### config.mk
export PLATFORM = asap7
export DESIGN_NAME = srff_excitation_driver
export DESIGN_NICKNAME = d
export VERILOG_FILES = /design/src/rtl/srff_excitation_driver.sv
export SDC_FILE = /design/constraint.sdc
export NUM_CORES = 1
export LEC_CHECK = 0
export ABC_AREA = 1
export BUFFER_PORTS_ARGS = -buffer_cell BUFx2_ASAP7_75t_R
export CAP_MARGIN = 10
export CORE_MARGIN = 1
export CORE_UTILIZATION = 54
export CORNER = BC
export CTS_CLUSTER_SIZE = 30
export DETAILED_ROUTE_END_ITERATION = 8
export PLACE_DENSITY = 0.82
export SYNTH_ARGS = -nofsm -noshare
export SYNTH_HDL_FRONTEND = slang
export SYNTH_SLANG_ARGS = --single-unit
### constraint.sdc
# times in ps, capacitances in fF
create_clock -name clk -period 170 [get_ports clk]
set_input_delay 34 -clock clk [delete_from_list [all_inputs] [get_ports clk]]
set_output_delay 34 -clock clk [all_outputs]
set_load 0.5 [all_outputs]
### src/rtl/srff_excitation_driver.sv
// Excitation driver for an external master-slave SR flip-flop: drives S/R toward a
// requested target, lets the flop settle, then verifies its fed-back output.
module srff_excitation_driver #(
  parameter int HOLD_CYCLES   = 2,
  parameter int SETTLE_CYCLES = 2
) (
  input  logic       clk,
  input  logic       rst,
  input  logic       in_valid,
  input  logic       in_bit,
  output logic       in_ready,
  output logic       s_out,
  output logic       r_out,
  input  logic       fb_q,
  output logic       exp_q,
  output logic       done,
  output logic       err,
  input  logic       err_clr,
  output logic [7:0] tx_count
);

  typedef enum logic [1:0] {IDLE, DRIVE, SETTLE, CHECK} state_t;

  localparam logic [3:0] HOLD_M1   = 4'(HOLD_CYCLES - 1);
  localparam logic [3:0] SETTLE_M1 = 4'(SETTLE_CYCLES - 1);

  state_t     r_state, w_state_nxt;
  logic [3:0] r_cnt, w_cnt_nxt;
  logic       r_tgt, r_exp, r_synced;
  logic       r_s, r_r, r_ready, r_done, r_err;
  logic [7:0] r_tx;
  logic       w_s_nxt, w_r_nxt, w_ready_nxt, w_done_nxt;
  logic       w_accept, w_check, w_mismatch;

  always_ff @(posedge clk) begin
    if (rst) r_state <= IDLE;
    else     r_state <= w_state_nxt;
  end

  // Until the first verified transaction the flop state is unknown, so the
  // excitation is forced toward the target instead of relying on exp_q.
  always_comb begin
    w_state_nxt = r_state;
    w_cnt_nxt   = r_cnt;
    w_s_nxt     = 1'b0;
    w_r_nxt     = 1'b0;
    w_ready_nxt = 1'b0;
    w_done_nxt  = 1'b0;
    w_accept    = 1'b0;
    case (r_state)
      IDLE: begin
        w_ready_nxt = 1'b1;
        if (in_valid) begin
          w_accept    = 1'b1;
          w_state_nxt = DRIVE;
          w_cnt_nxt   = HOLD_M1;
          w_ready_nxt = 1'b0;
          w_s_nxt     = in_bit  & (~r_synced | ~r_exp);
          w_r_nxt     = ~in_bit & (~r_synced |  r_exp);
        end
      end
      DRIVE: begin
        if (r_cnt == 4'd0) begin
          w_state_nxt = SETTLE;
          w_cnt_nxt   = SETTLE_M1;
        end else begin
          w_cnt_nxt = r_cnt - 4'd1;
          w_s_nxt   = r_s;
          w_r_nxt   = r_r;
        end
      end
      SETTLE: begin
        if (r_cnt == 4'd0) begin
          w_state_nxt = CHECK;
          w_done_nxt  = 1'b1;
        end else begin
          w_cnt_nxt = r_cnt - 4'd1;
        end
      end
      CHECK: begin
        w_state_nxt = IDLE;
        w_ready_nxt = 1'b1;
      end
      default: begin
        w_state_nxt = IDLE;
        w_ready_nxt = 1'b1;
      end
    endcase
  end

  assign w_check    = (r_state == CHECK);
  assign w_mismatch = w_check & (fb_q != r_tgt);

  always_ff @(posedge clk) begin
    if (rst) begin
      r_cnt    <= 4'd0;
      r_tgt    <= 1'b0;
      r_exp    <= 1'b0;
      r_synced <= 1'b0;
      r_s      <= 1'b0;
      r_r      <= 1'b0;
      r_ready  <= 1'b1;
      r_done   <= 1'b0;
      r_err    <= 1'b0;
      r_tx     <= 8'd0;
    end else begin
      r_cnt   <= w_cnt_nxt;
      r_s     <= w_s_nxt;
      r_r     <= w_r_nxt;
      r_ready <= w_ready_nxt;
      r_done  <= w_done_nxt;
      if (w_accept) r_tgt <= in_bit;
      if (w_check) begin
        r_exp    <= r_tgt;
        r_synced <= 1'b1;
        r_tx     <= r_tx + 8'd1;
      end
      // A mismatch in the same cycle as a clear keeps the flag set.
      if (w_mismatch)   r_err <= 1'b1;
      else if (err_clr) r_err <= 1'b0;
    end
  end

  assign in_ready = r_ready;
  assign s_out    = r_s;
  assign r_out    = r_r;
  assign exp_q    = r_exp;
  assign done     = r_done;
  assign err      = r_err;
  assign tx_count = r_tx;

endmodule

### asap7_excerpts/config.mk
# From asap7/config.mk (excerpt)
# The design's config.mk overrides what is set with ?=.
export DONT_USE_CELLS          = *x1p*_ASAP7* *xp*_ASAP7*
export DONT_USE_CELLS          += SDF* ICG*
export IO_PLACER_H             ?= M4
export IO_PLACER_V             ?= M5
export PLACE_DENSITY ?= 0.60
export MIN_ROUTING_LAYER       ?= M2
export MIN_CLK_ROUTING_LAYER   ?= M4
export MAX_ROUTING_LAYER       ?= M7
### asap7_excerpts/tech.lef
# From asap7/lef/asap7_tech_1x_201209.lef (excerpt)
LAYER M1
  TYPE ROUTING ;
  DIRECTION VERTICAL ;
  PITCH 0.036 ;
  WIDTH 0.018 ;
END M1
LAYER M2
  TYPE ROUTING ;
  DIRECTION HORIZONTAL ;
  WIDTH 0.018 ;
  PITCH 0.045 0.036 ;
END M2
LAYER M3
  TYPE ROUTING ;
  DIRECTION VERTICAL ;
  PITCH 0.036 ;
  WIDTH 0.018 ;
END M3
LAYER M4
  TYPE ROUTING ;
  DIRECTION HORIZONTAL ;
  PITCH 0.048 ;
  WIDTH 0.024 ;
END M4
LAYER M5
  TYPE ROUTING ;
  DIRECTION VERTICAL ;
  PITCH 0.048 ;
  WIDTH 0.024 ;
END M5
LAYER M6
  TYPE ROUTING ;
  DIRECTION HORIZONTAL ;
  PITCH 0.064 ;
  WIDTH 0.032 ;
END M6
LAYER M7
  TYPE ROUTING ;
  DIRECTION VERTICAL ;
  PITCH 0.064 ;
  WIDTH 0.032 ;
  TYPE ROUTING ;
  DIRECTION VERTICAL ;
END M7
# From asap7/lef/asap7sc7p5t_28_R_1x_220121a.lef (excerpt)
SITE asap7sc7p5t
  CLASS CORE ;
  SIZE 0.054 BY 0.270 ;
END asap7sc7p5t
### asap7_excerpts/setRC.tcl
# From asap7/setRC.tcl (excerpt)
# Resistance in kohm and capacitance in fF, per um of wire. Final timing uses extracted values instead.
set_layer_rc -layer M2 -resistance 4.62311E-02 -capacitance 1.84542E-01
set_layer_rc -layer M3 -resistance 3.63251E-02 -capacitance 1.53955E-01
set_layer_rc -layer M4 -resistance 2.03083E-02 -capacitance 1.89434E-01
set_layer_rc -layer M5 -resistance 1.93005E-02 -capacitance 1.71593E-01
set_layer_rc -layer M6 -resistance 1.18619E-02 -capacitance 1.76146E-01
set_layer_rc -layer M7 -resistance 1.25311E-02 -capacitance 1.47030E-01
set_wire_rc -signal -resistance 3.23151E-02 -capacitance 1.73323E-01
set_wire_rc -clock -resistance 5.13971E-02 -capacitance 1.44549E-01
### asap7_excerpts/cells.lib
/* Excerpt of the cell library that the flow read, with its values unchanged. It holds, for a
   selection of cell families, the type with the most total area after synthesis of the first run.
   It also covers part of the worst setup path after layout of the first run. Some of that path's
   arcs have their delay table, with only the index points near the path's slews and loads. Further
   tables are examples, with their first few index points only. Units and nominal conditions, the
   same in each file, are given once. Everything else is left out. */
/* asap7/lib/NLDM/asap7sc7p5t_INVBUF_RVT_FF_nldm_220122.lib.gz */
library (asap7sc7p5t_INVBUF_RVT_FF_nldm_211120) {
  delay_model : table_lookup;
  capacitive_load_unit (1,ff);
  leakage_power_unit : "1pW";
  time_unit : "1ps";
  voltage_unit : "1V";
  input_threshold_pct_fall : 50;
  input_threshold_pct_rise : 50;
  nom_temperature : 0;
  nom_voltage : 0.77;
  output_threshold_pct_fall : 50;
  output_threshold_pct_rise : 50;
  slew_lower_threshold_pct_fall : 10;
  slew_lower_threshold_pct_rise : 10;
  slew_upper_threshold_pct_fall : 90;
  slew_upper_threshold_pct_rise : 90;
  operating_conditions (PVT_0P77V_0C) {
    process : 1;
    temperature : 0;
    voltage : 0.77;
  }
  lu_table_template (delay_template_7x7_x1) {
    variable_1 : input_net_transition;
    variable_2 : total_output_net_capacitance;
  }
  cell (BUFx2_ASAP7_75t_R) {
    area : 0.0729;
    pin (Y) {
      direction : output;
      function : "A";
      timing () {
        related_pin : "A";
        timing_sense : positive_unate;
        timing_type : combinational;
        cell_rise (delay_template_7x7_x1) {
          index_1 ("10, 20");
          index_2 ("1.44, 2.88");
          values ( \
            "14.375, 16.6819", \
            "17.1077, 19.4002" \
          );
        }
      }
    }
    pin (A) {
      direction : input;
      capacitance : 0.577042;
      rise_capacitance : 0.577042;
      fall_capacitance : 0.576706;
    }
  }
  cell (BUFx3_ASAP7_75t_R) {
    area : 0.08748;
    pin (Y) {
      direction : output;
      function : "A";
      timing () {
        related_pin : "A";
        timing_sense : positive_unate;
        timing_type : combinational;
        cell_fall (delay_template_7x7_x1) {
          index_1 ("10, 20, 40");
          index_2 ("2.88, 5.76");
          values ( \
            "15.4008, 18.1104", \
            "18.4813, 21.196", \
            "23.1935, 26.0286" \
          );
        }
      }
    }
    pin (A) {
      direction : input;
      capacitance : 0.693513;
      rise_capacitance : 0.693366;
      fall_capacitance : 0.693513;
    }
  }
  cell (INVx1_ASAP7_75t_R) {
    area : 0.04374;
    leakage_power () {
      value : 32.6162;
    }
    pin (Y) {
      direction : output;
      function : "!A";
      timing () {
        related_pin : "A";
        timing_sense : negative_unate;
        timing_type : combinational;
        cell_rise (delay_template_7x7_x1) {
          index_1 ("10, 20");
          index_2 ("1.44, 2.88");
          values ( \
            "8.77241, 12.5882", \
            "11.5546, 16.0743" \
          );
        }
      }
    }
    pin (A) {
      direction : input;
      capacitance : 0.683716;
      rise_capacitance : 0.683678;
      fall_capacitance : 0.683716;
    }
  }
}
/* asap7/lib/NLDM/asap7sc7p5t_OA_RVT_FF_nldm_211120.lib.gz */
library (asap7sc7p5t_OA_RVT_FF_nldm_211120) {
  cell (OA21x2_ASAP7_75t_R) {
    area : 0.10206;
    leakage_power () {
      value : 118.393;
    }
    pin (Y) {
      direction : output;
      function : "(A1 * B) + (A2 * B)";
    }
    pin (A1) {
      direction : input;
      capacitance : 0.618357;
      rise_capacitance : 0.61012;
      fall_capacitance : 0.618357;
    }
    pin (A2) {
      direction : input;
      capacitance : 0.64849;
      rise_capacitance : 0.64849;
      fall_capacitance : 0.648421;
    }
    pin (B) {
      direction : input;
      capacitance : 0.636321;
      rise_capacitance : 0.636321;
      fall_capacitance : 0.629252;
    }
  }
}
/* asap7/lib/NLDM/asap7sc7p5t_SIMPLE_RVT_FF_nldm_211120.lib.gz */
library (asap7sc7p5t_SIMPLE_RVT_FF_nldm_250407) {
  cell (NOR2x1_ASAP7_75t_R) {
    area : 0.08748;
    cell_leakage_power : 45.8729;
    leakage_power () {
      value : 45.8729;
    }
    pin (Y) {
      direction : output;
      function : "(!A * !B)";
    }
    pin (A) {
      direction : input;
      capacitance : 1.08944;
      rise_capacitance : 1.05275;
      fall_capacitance : 1.08944;
    }
    pin (B) {
      direction : input;
      capacitance : 1.10419;
      rise_capacitance : 1.10419;
      fall_capacitance : 1.10223;
    }
  }
}
/* asap7/lib/NLDM/asap7sc7p5t_SEQ_RVT_FF_nldm_220123.lib */
library (asap7sc7p5t_SEQ_RVT_FF_nldm_220123) {
  lu_table_template (delay_template_7x7) {
    variable_1 : input_net_transition;
    variable_2 : total_output_net_capacitance;
  }
  power_lut_template (passive_power_template_7x1) {
    variable_1 : input_transition_time;
  }
  cell (DFFHQNx1_ASAP7_75t_R) {
    area : 0.2916;
    leakage_power () {
      value : 150.698;
    }
    pin (QN) {
      direction : output;
      function : "IQN";
      timing () {
        related_pin : "CLK";
        timing_sense : non_unate;
        timing_type : rising_edge;
        cell_fall (delay_template_7x7) {
          index_1 ("20, 40");
          index_2 ("1.44, 2.88");
          values ( \
            "40.0331, 45.8049", \
            "43.9543, 49.7248" \
          );
        }
      }
    }
    pin (CLK) {
      direction : input;
      capacitance : 0.52201;
      rise_capacitance : 0.517449;
      fall_capacitance : 0.52201;
      internal_power () {
        when : "(!D * !QN)";
        fall_power (passive_power_template_7x1) {
          index_1 ("5, 10");
          values ( \
            "0.729938, 0.724046" \
          );
        }
      }
    }
    pin (D) {
      direction : input;
      capacitance : 0.62135;
      rise_capacitance : 0.62135;
      fall_capacitance : 0.619256;
    }
    ff (IQN,IQNN) {
      clocked_on : "CLK";
      next_state : "!D";
    }
  }
}
**The excerpt's cells in the synthesized netlist of the first run**

Instances and area:

| library cell | count | total area (µm²) |
|---|---|---|
| DFFHQNx1 | 22 | 6.415 |
| NOR2x1 | 16 | 1.400 |
| OA21x2 | 13 | 1.327 |
| INVx1 | 28 | 1.225 |
| BUFx2 | 2 | 0.146 |
| types not in the excerpt (19) | 57 | 6.503 |
| all cells | 138 | 17.015 |

**Worst setup path after layout of the first run, arc by arc**

Extracted parasitics: loads include the wires, and delays are computed at the effective capacitance, not at the whole load.

- Kind: register to output
- Launch clock arrival: 34.3 ps

Arc by arc:

| library cell | timing arc | transitions | wire delay to the input (ps) | input transition (ps) | load (fF) | arc delay (ps) | arrival at the output (ps) |
|---|---|---|---|---|---|---|---|
| DFFHQNx1 | CLK->QN | rise->fall | 0.0 | 26.7 | 2.05 | 43.7 | 78.0 |
| BUFx3 | A->Y | fall->fall | 0.1 | 21.0 | 4.47 | 20.0 | 98.2 |
| INVx1 | A->Y | fall->rise | 0.4 | 11.7 | 2.37 | 11.7 | 110.3 |
| BUFx2 | A->Y | rise->rise | 0.2 | 17.1 | 0.64 | 15.0 | 125.5 |

- Arrival: 125.6 ps
- Data required time: 136.0 ps
- Setup slack: 10.4 ps

==> results.cfg, run 1 <==
[synth]
synth.area.top_cells = DFFHQNx1, NOR2x1, OA21x2, INVx1, AOI21x1
synth_comb_area_leader = simple AND/OR/NAND/NOR gates
synth.top_cell.area_share = 0.377
synth_compound_area_frac = 0.219
async_flop_share = 0
synthMostInstantiatedCell = INVx1
avgSynthCellArea_um2 = 0.123
synth_seq_cells = 22
yosysUniqueCellTypes = 24
syn_nets = 144
synthTopCellsByCount = INVx1, DFFHQNx1, NOR2x1, OA21x2, NAND2x1
synthCells = 138
synthSimpleGateAreaFrac = 0.260
synth_flop_cell = DFFHQNx1
synth_area_leader_cell = DFFHQNx1
yosysWarnings = 1
synthXorXnorAreaFrac = 0.0386
netlist_area_um2 = 17.0
synth_fa_ha_area_frac = 0
ys_seq_area_frac = 0.377

[pwr]
power.share.clock = 0.194
pwr-share-seq = 0.488
power_leakage_nw = 11.8
p_sw_uw = 172
power_density_mw_per_mm2 = 25500
vdd_drop_max_mv = 13.4
combPwrFrac = 0.318
swShare = 0.337
power_uw = 510
intPower_uw = 338

[grt]
grt.total_usage = 0.0605
grt_max_degree = 13
grt_pass1_wl_um = 456
grt_pass1_vias = 1103
grt_overflow_total = 0

[clocking]
tritoncts = built
cts_root_buf = BUFx2
clkSlewWorstSetupHoldPaths_ps = 29
cts_max_level = 1
clk_latency_ps = 36
cts.sinks = 22
cts_buffer_depth = 2
ctsResizeCount = 0
cts_hold_buf = 0
cts_setup_buffers = 0
numCtsBuffers = 3

[worst_setup_path]
reg2reg_to = r_out
cp-endpoint = tx_count[3]
crit_fanout = 3
crit_chain = BUFx3 -> INVx1 -> BUFx2
crit_family = buffers and inverters
setup.worst_path.start_class = flip-flop
cpMaxStageDelayCell = DFFHQNx1
cp-end-kind = primary output
r2r_slack_ps = 14
crit_buf_inv = 3
startpoint = tx_count[3]
cp.required_ps = 136
cp_slowest_stage_delay_ps = 44
critPathKind = flip-flop to primary output
r2r_cells = 6
reg2reg_from = r_state[1]
arrival_ps = 126
crit_cells = 3

[die]
start_util = 0.567
die-area_um2 = 58.0
die_h_um = 7.61
coreArea_um2 = 30.0
die_w_um = 7.61
rows = 20
ios = 20

[placement]
place_area_um2 = 19.6
finalWeightedCongestion = 0.510
hpwl_um = 211
portBuffers = 19
dp.cells = 198

[timing]
final.setup_skew_ps = 3.88
fmax_mhz = 6270
slew_viol_final = 0
holdWs_ps = 15.1
post-route-period-util = 0.939
tightest_slew_ps = 71.0
final_hold_viol_count = 0
rsz0062_at_grt = no
fin_crit_ps = 160
fin_tns_setup_ps = 0
finalSetupViolCount = 0
slew_headroom = 0.778

[drt]
wl_m4_um = 22
antenna_left = 0
drt-initial-drc-count = 38
vias = 1084
drt-m2-wl_um = 96
drc = 0
m3_length_um = 129
wl_per_cell_um = 1.29
finalWirelength_um = 260
dr.pass1.iters = 2
viasPerCell = 5.37

[status]
outcome = completed

[flow_run]
drv_cap = 0

[layout]
diodes = 0
post-route-cell-area_um2 = 20.0
drive_above_1_share = 0.377
fin_cells = 202
nNetsFinal = 169
fillers = 170
syn2layout_area_growth_pct = 17.3

[hold_path]
hp-class = primary input to flip-flop
==> worst min path at each step <==
stage,start,to,slack (ps),cells after the start
5_1_grt,err_clr,err,15,3
4_1_cts,err_clr,err,16,3
2_1_floorplan,r_cnt[3],r_cnt[3],32,1
6_report,err_clr,err,15,3
3_5_place_dp,r_cnt[3],r_cnt[3],34,1
3_3_place_gp,r_cnt[3],r_cnt[3],33,1
==> registers in the layout, summed over array words and instances (netlist names) <==
register and count:
tx_count 8, r_cnt 4, r_state 2, done 1
err 1, exp_q 1, in_ready 1, r_out 1
r_synced 1, r_tgt 1, s_out 1
==> cell families (layout without fill, tap and decap cells) <==
kind of cell	count (synthesis)	after routing
compound gates	34	34
xor+xnor	4	4
buf+inv	36	60
flops	22	22
simple gates	42	42
==> worst register-to-register path, delay by kind of cell, from the launching register on <==
family                 cells  stage delay, ps
AOI/OAI and AO/OA          1              18
buffers and inverters      2              31
DFF                        1              61
and+or+nand+nor            3              39
==> routing by layer <==
metal | global-route usage | share of wire
M3 | 0.122 | 0.50
M7 | 0 | 0
M5 | 0.0281 | 0.042
M6 | 0 | 0
M4 | 0.0240 | 0.085
M2 | 0.123 | 0.37
==> cells in the final DEF, fill, tap and decap left out <==
master / count
AND2x2: 4
AND3x1: 1
AND3x2: 1
AO21x1: 4
AOI211x1: 1
AOI21x1: 9
BUFx2: 22
BUFx3: 4
BUFx4f: 1
DFFHQNx1: 22
INVx1: 28
INVx2: 5
NAND2x1: 12
NAND3x1: 1
NAND3x2: 1
NOR2x1: 16
NOR2x2: 3
NOR3x1: 1
NOR3x2: 1
OA211x2: 3
OA21x2: 13
OAI21x1: 4
OR3x1: 1
XNOR2x1: 1
XOR2x2: 3
==> power groups by stage <==
stage          logic [mW]  clock network (mW)  registers, mW
5_1_grt             0.170               0.105          0.251
4_1_cts             0.163               0.100          0.249
3_5_place_dp        0.163                   0          0.257
6_report            0.162              0.0988          0.249
2_1_floorplan       0.152                   0          0.250
3_3_place_gp        0.161                   0          0.257
==> layout make-up <==
cell class | instances | area [um^2] | share of cell area
clock buffers | 4 | 0.335 | 0.0168
inverters | 33 | 1.52 | 0.0760
multi-input cells | 80 | 8.79 | 0.440
flip-flops and latches | 22 | 6.42 | 0.321
well taps | 40 | 1.17 | 0.0584
repair buffers | 23 | 1.74 | 0.0869
==> per-stage QoR <==
step | util | setup WS (ps)
detailed placement | 0.653 | 11.5
global placement | 0.653 | 14.5
finish | 0.665 | 10.4
floorplan | - | 13.8
global route | 0.665 | 4.72
CTS | 0.665 | 9.27
Note: power is estimated with default switching activity, not from simulation.
==> run 2, diff against run 1 <==
Settings changed: BUFFER_PORTS_ARGS -buffer_cell BUFx2_ASAP7_75t_R to default, DONT_BUFFER_PORTS from default to 1, PLACE_DENSITY 0.82 to 0.76.
==> run 2 against run 1 <==
Compared with the run above: fmax rose by 1.1%; non-clock buffer count fell by 19; combinational power fell by 6%; utilization fell by 5.0 points; sequential share of layout area rose by 2.6 points; final cell count fell by 9.9%; first-iteration DRC count fell by 100%; sequential power barely moved; via count fell by 4.6%; total power fell by 5.4%; sequential cell count did not move; routed wire length fell by 5.0%; critical path type is now flip-flop to flip-flop.
==> results.cfg, run 2 (synthesis results as in run 1) <==
[worst_setup_path]
arrival_ps = 185
r2r_cells = 5
crit_buf_inv = 1
cp_slowest_stage_delay_ps = 63
crit_fanout = 6
cp-end-kind = flip-flop
critPathKind = flip-flop to flip-flop
r2r_slack_ps = 12
reg2reg_to = tx_count[4]
reg2reg_from = r_state[1]
cpMaxStageDelayCell = DFFHQNx1
crit_chain = NOR2x2 -> NAND3x2 -> NOR3x2 -> INVx2 -> AND3x2
crit_family = simple AND/OR/NAND/NOR gates
startpoint = r_state[1]
cp.required_ps = 197
setup.worst_path.start_class = flip-flop

[layout]
drive_above_1_share = 0.289
post-route-cell-area_um2 = 18.4
nNetsFinal = 150
syn2layout_area_growth_pct = 8.40
largest_register_ffs = 8
fillers = 175
layout_commonest_cell = INVx1
seqCellArea_um2 = 6.42
multi_input_area_um2 = 8.79
diodes = 0
final_cell_mix = INVx1, DFFHQNx1, NOR2x1, OA21x2, NAND2x1

[drt]
m3_length_um = 117
highest_layer = M5
dr.pass1.iters = 1
wl_per_cell_um = 1.36
wl_m4_um = 15
drt-m2-wl_um = 105
finalWirelength_um = 247
drt-initial-drc-count = 0
vias = 1034
antenna_left = 0
viasPerCell = 5.68
drc = 0

[placement]
finalWeightedCongestion = 0.496
hpwl_um = 197
portBuffers = 0
place_area_um2 = 18.2

[pwr]
p_sw_uw = 165
combPwrFrac = 0.316
power_uw = 482
power.share.clock = 0.168
power_leakage_nw = 10.6
intPower_uw = 317
pwr-share-seq = 0.516
power_density_mw_per_mm2 = 26100
swShare = 0.343
vdd_drop_max_mv = 13.0

[timing]
slew_viol_final = 0
final.setup_skew_ps = 2.72
final_hold_viol_count = 0
fmax_mhz = 6340
fin_crit_ps = 158
fin_tns_setup_ps = 0
post-route-period-util = 0.928
tightest_slew_ps = 71.8
rsz0062_at_grt = no
slew_headroom = 0.775
finalSetupViolCount = 0

[grt]
grt_pass1_vias = 1055
grt.total_usage = 0.0582
grt_max_degree = 13
grt_pass1_wl_um = 441
grt_overflow_total = 0

[die]
die_w_um = 7.61
rows = 20
die-area_um2 = 58.0
ios = 20
die_h_um = 7.61
start_util = 0.567
coreArea_um2 = 30.0

[hold_path]
holdPathStages = 2
hp-class = primary input to flip-flop
hold_end = tx_count[0]
hold_start = rst

[clocking]
cts_setup_buffers = 0
cts.sinks = 22
clkSlewWorstSetupHoldPaths_ps = 26
cts_root_buf = BUFx2
numCtsBuffers = 3
cts_max_level = 1
clk_latency_ps = 34
tritoncts = built
cts_buffer_depth = 2

[status]
outcome = completed

[flow_run]
drv_cap = 0
## run 2: stage by stage
| step | setup WS, ps | instances | hold WS, ps | util |
|---|---|---|---|---|
| after floorplan | 13.8 | 138 | 32.1 | - |
| after global placement | 13.2 | 178 | 30.0 | 0.604 |
| after detailed placement | 10.9 | 178 | 29.7 | 0.604 |
| after CTS | 12.0 | 182 | 0.526 | 0.614 |
| after global routing | 6.04 | 182 | 0.445 | 0.614 |
| final | 12.2 | 182 | 1.26 | 0.614 |
## run 2: worst max path at each step
stage / endpoint / slack (ps) / cells after the start
floorplan: tx_count[4] / 14 / 5
global placement: tx_count[4] / 13 / 5
detailed placement: r_out / 11 / 6
CTS: tx_count[4] / 12 / 5
global route: r_out / 6 / 6
finish: tx_count[4] / 12 / 5
## run 2: area by class of cell
cell class,count,share of cell area
multi-input cells,80,0.477
well taps,40,0.0632
clock buffers,3,0.0119
repair buffers,4,0.0182
flip-flops and latches,22,0.348
inverters,33,0.0822
## run 2: power groups by stage
stage / clock network (mW) / logic, mW / registers [mW]
after CTS: 0.0834 / 0.153 / 0.249
after global placement: 0 / 0.148 / 0.257
after detailed placement: 0 / 0.150 / 0.257
final: 0.0811 / 0.152 / 0.249
after global routing: 0.0869 / 0.159 / 0.251
after floorplan: 0 / 0.152 / 0.250
## run 2: timing repair
item / in CTS / in global routing
resized for setup: 0 / 0
hold endpoints to repair: 8 / 0
hold buffers: 1 / 0
## run 2: per-layer routing
| layer | vias up | track usage |
|---|---|---|
| M3 | 34 | 0.113 |
| M6 | 0 | 0 |
| M7 | - | 0 |
| M5 | 0 | 0.0209 |
| M4 | 13 | 0.0226 |
| M1 | 428 | - |
| M2 | 559 | 0.129 |
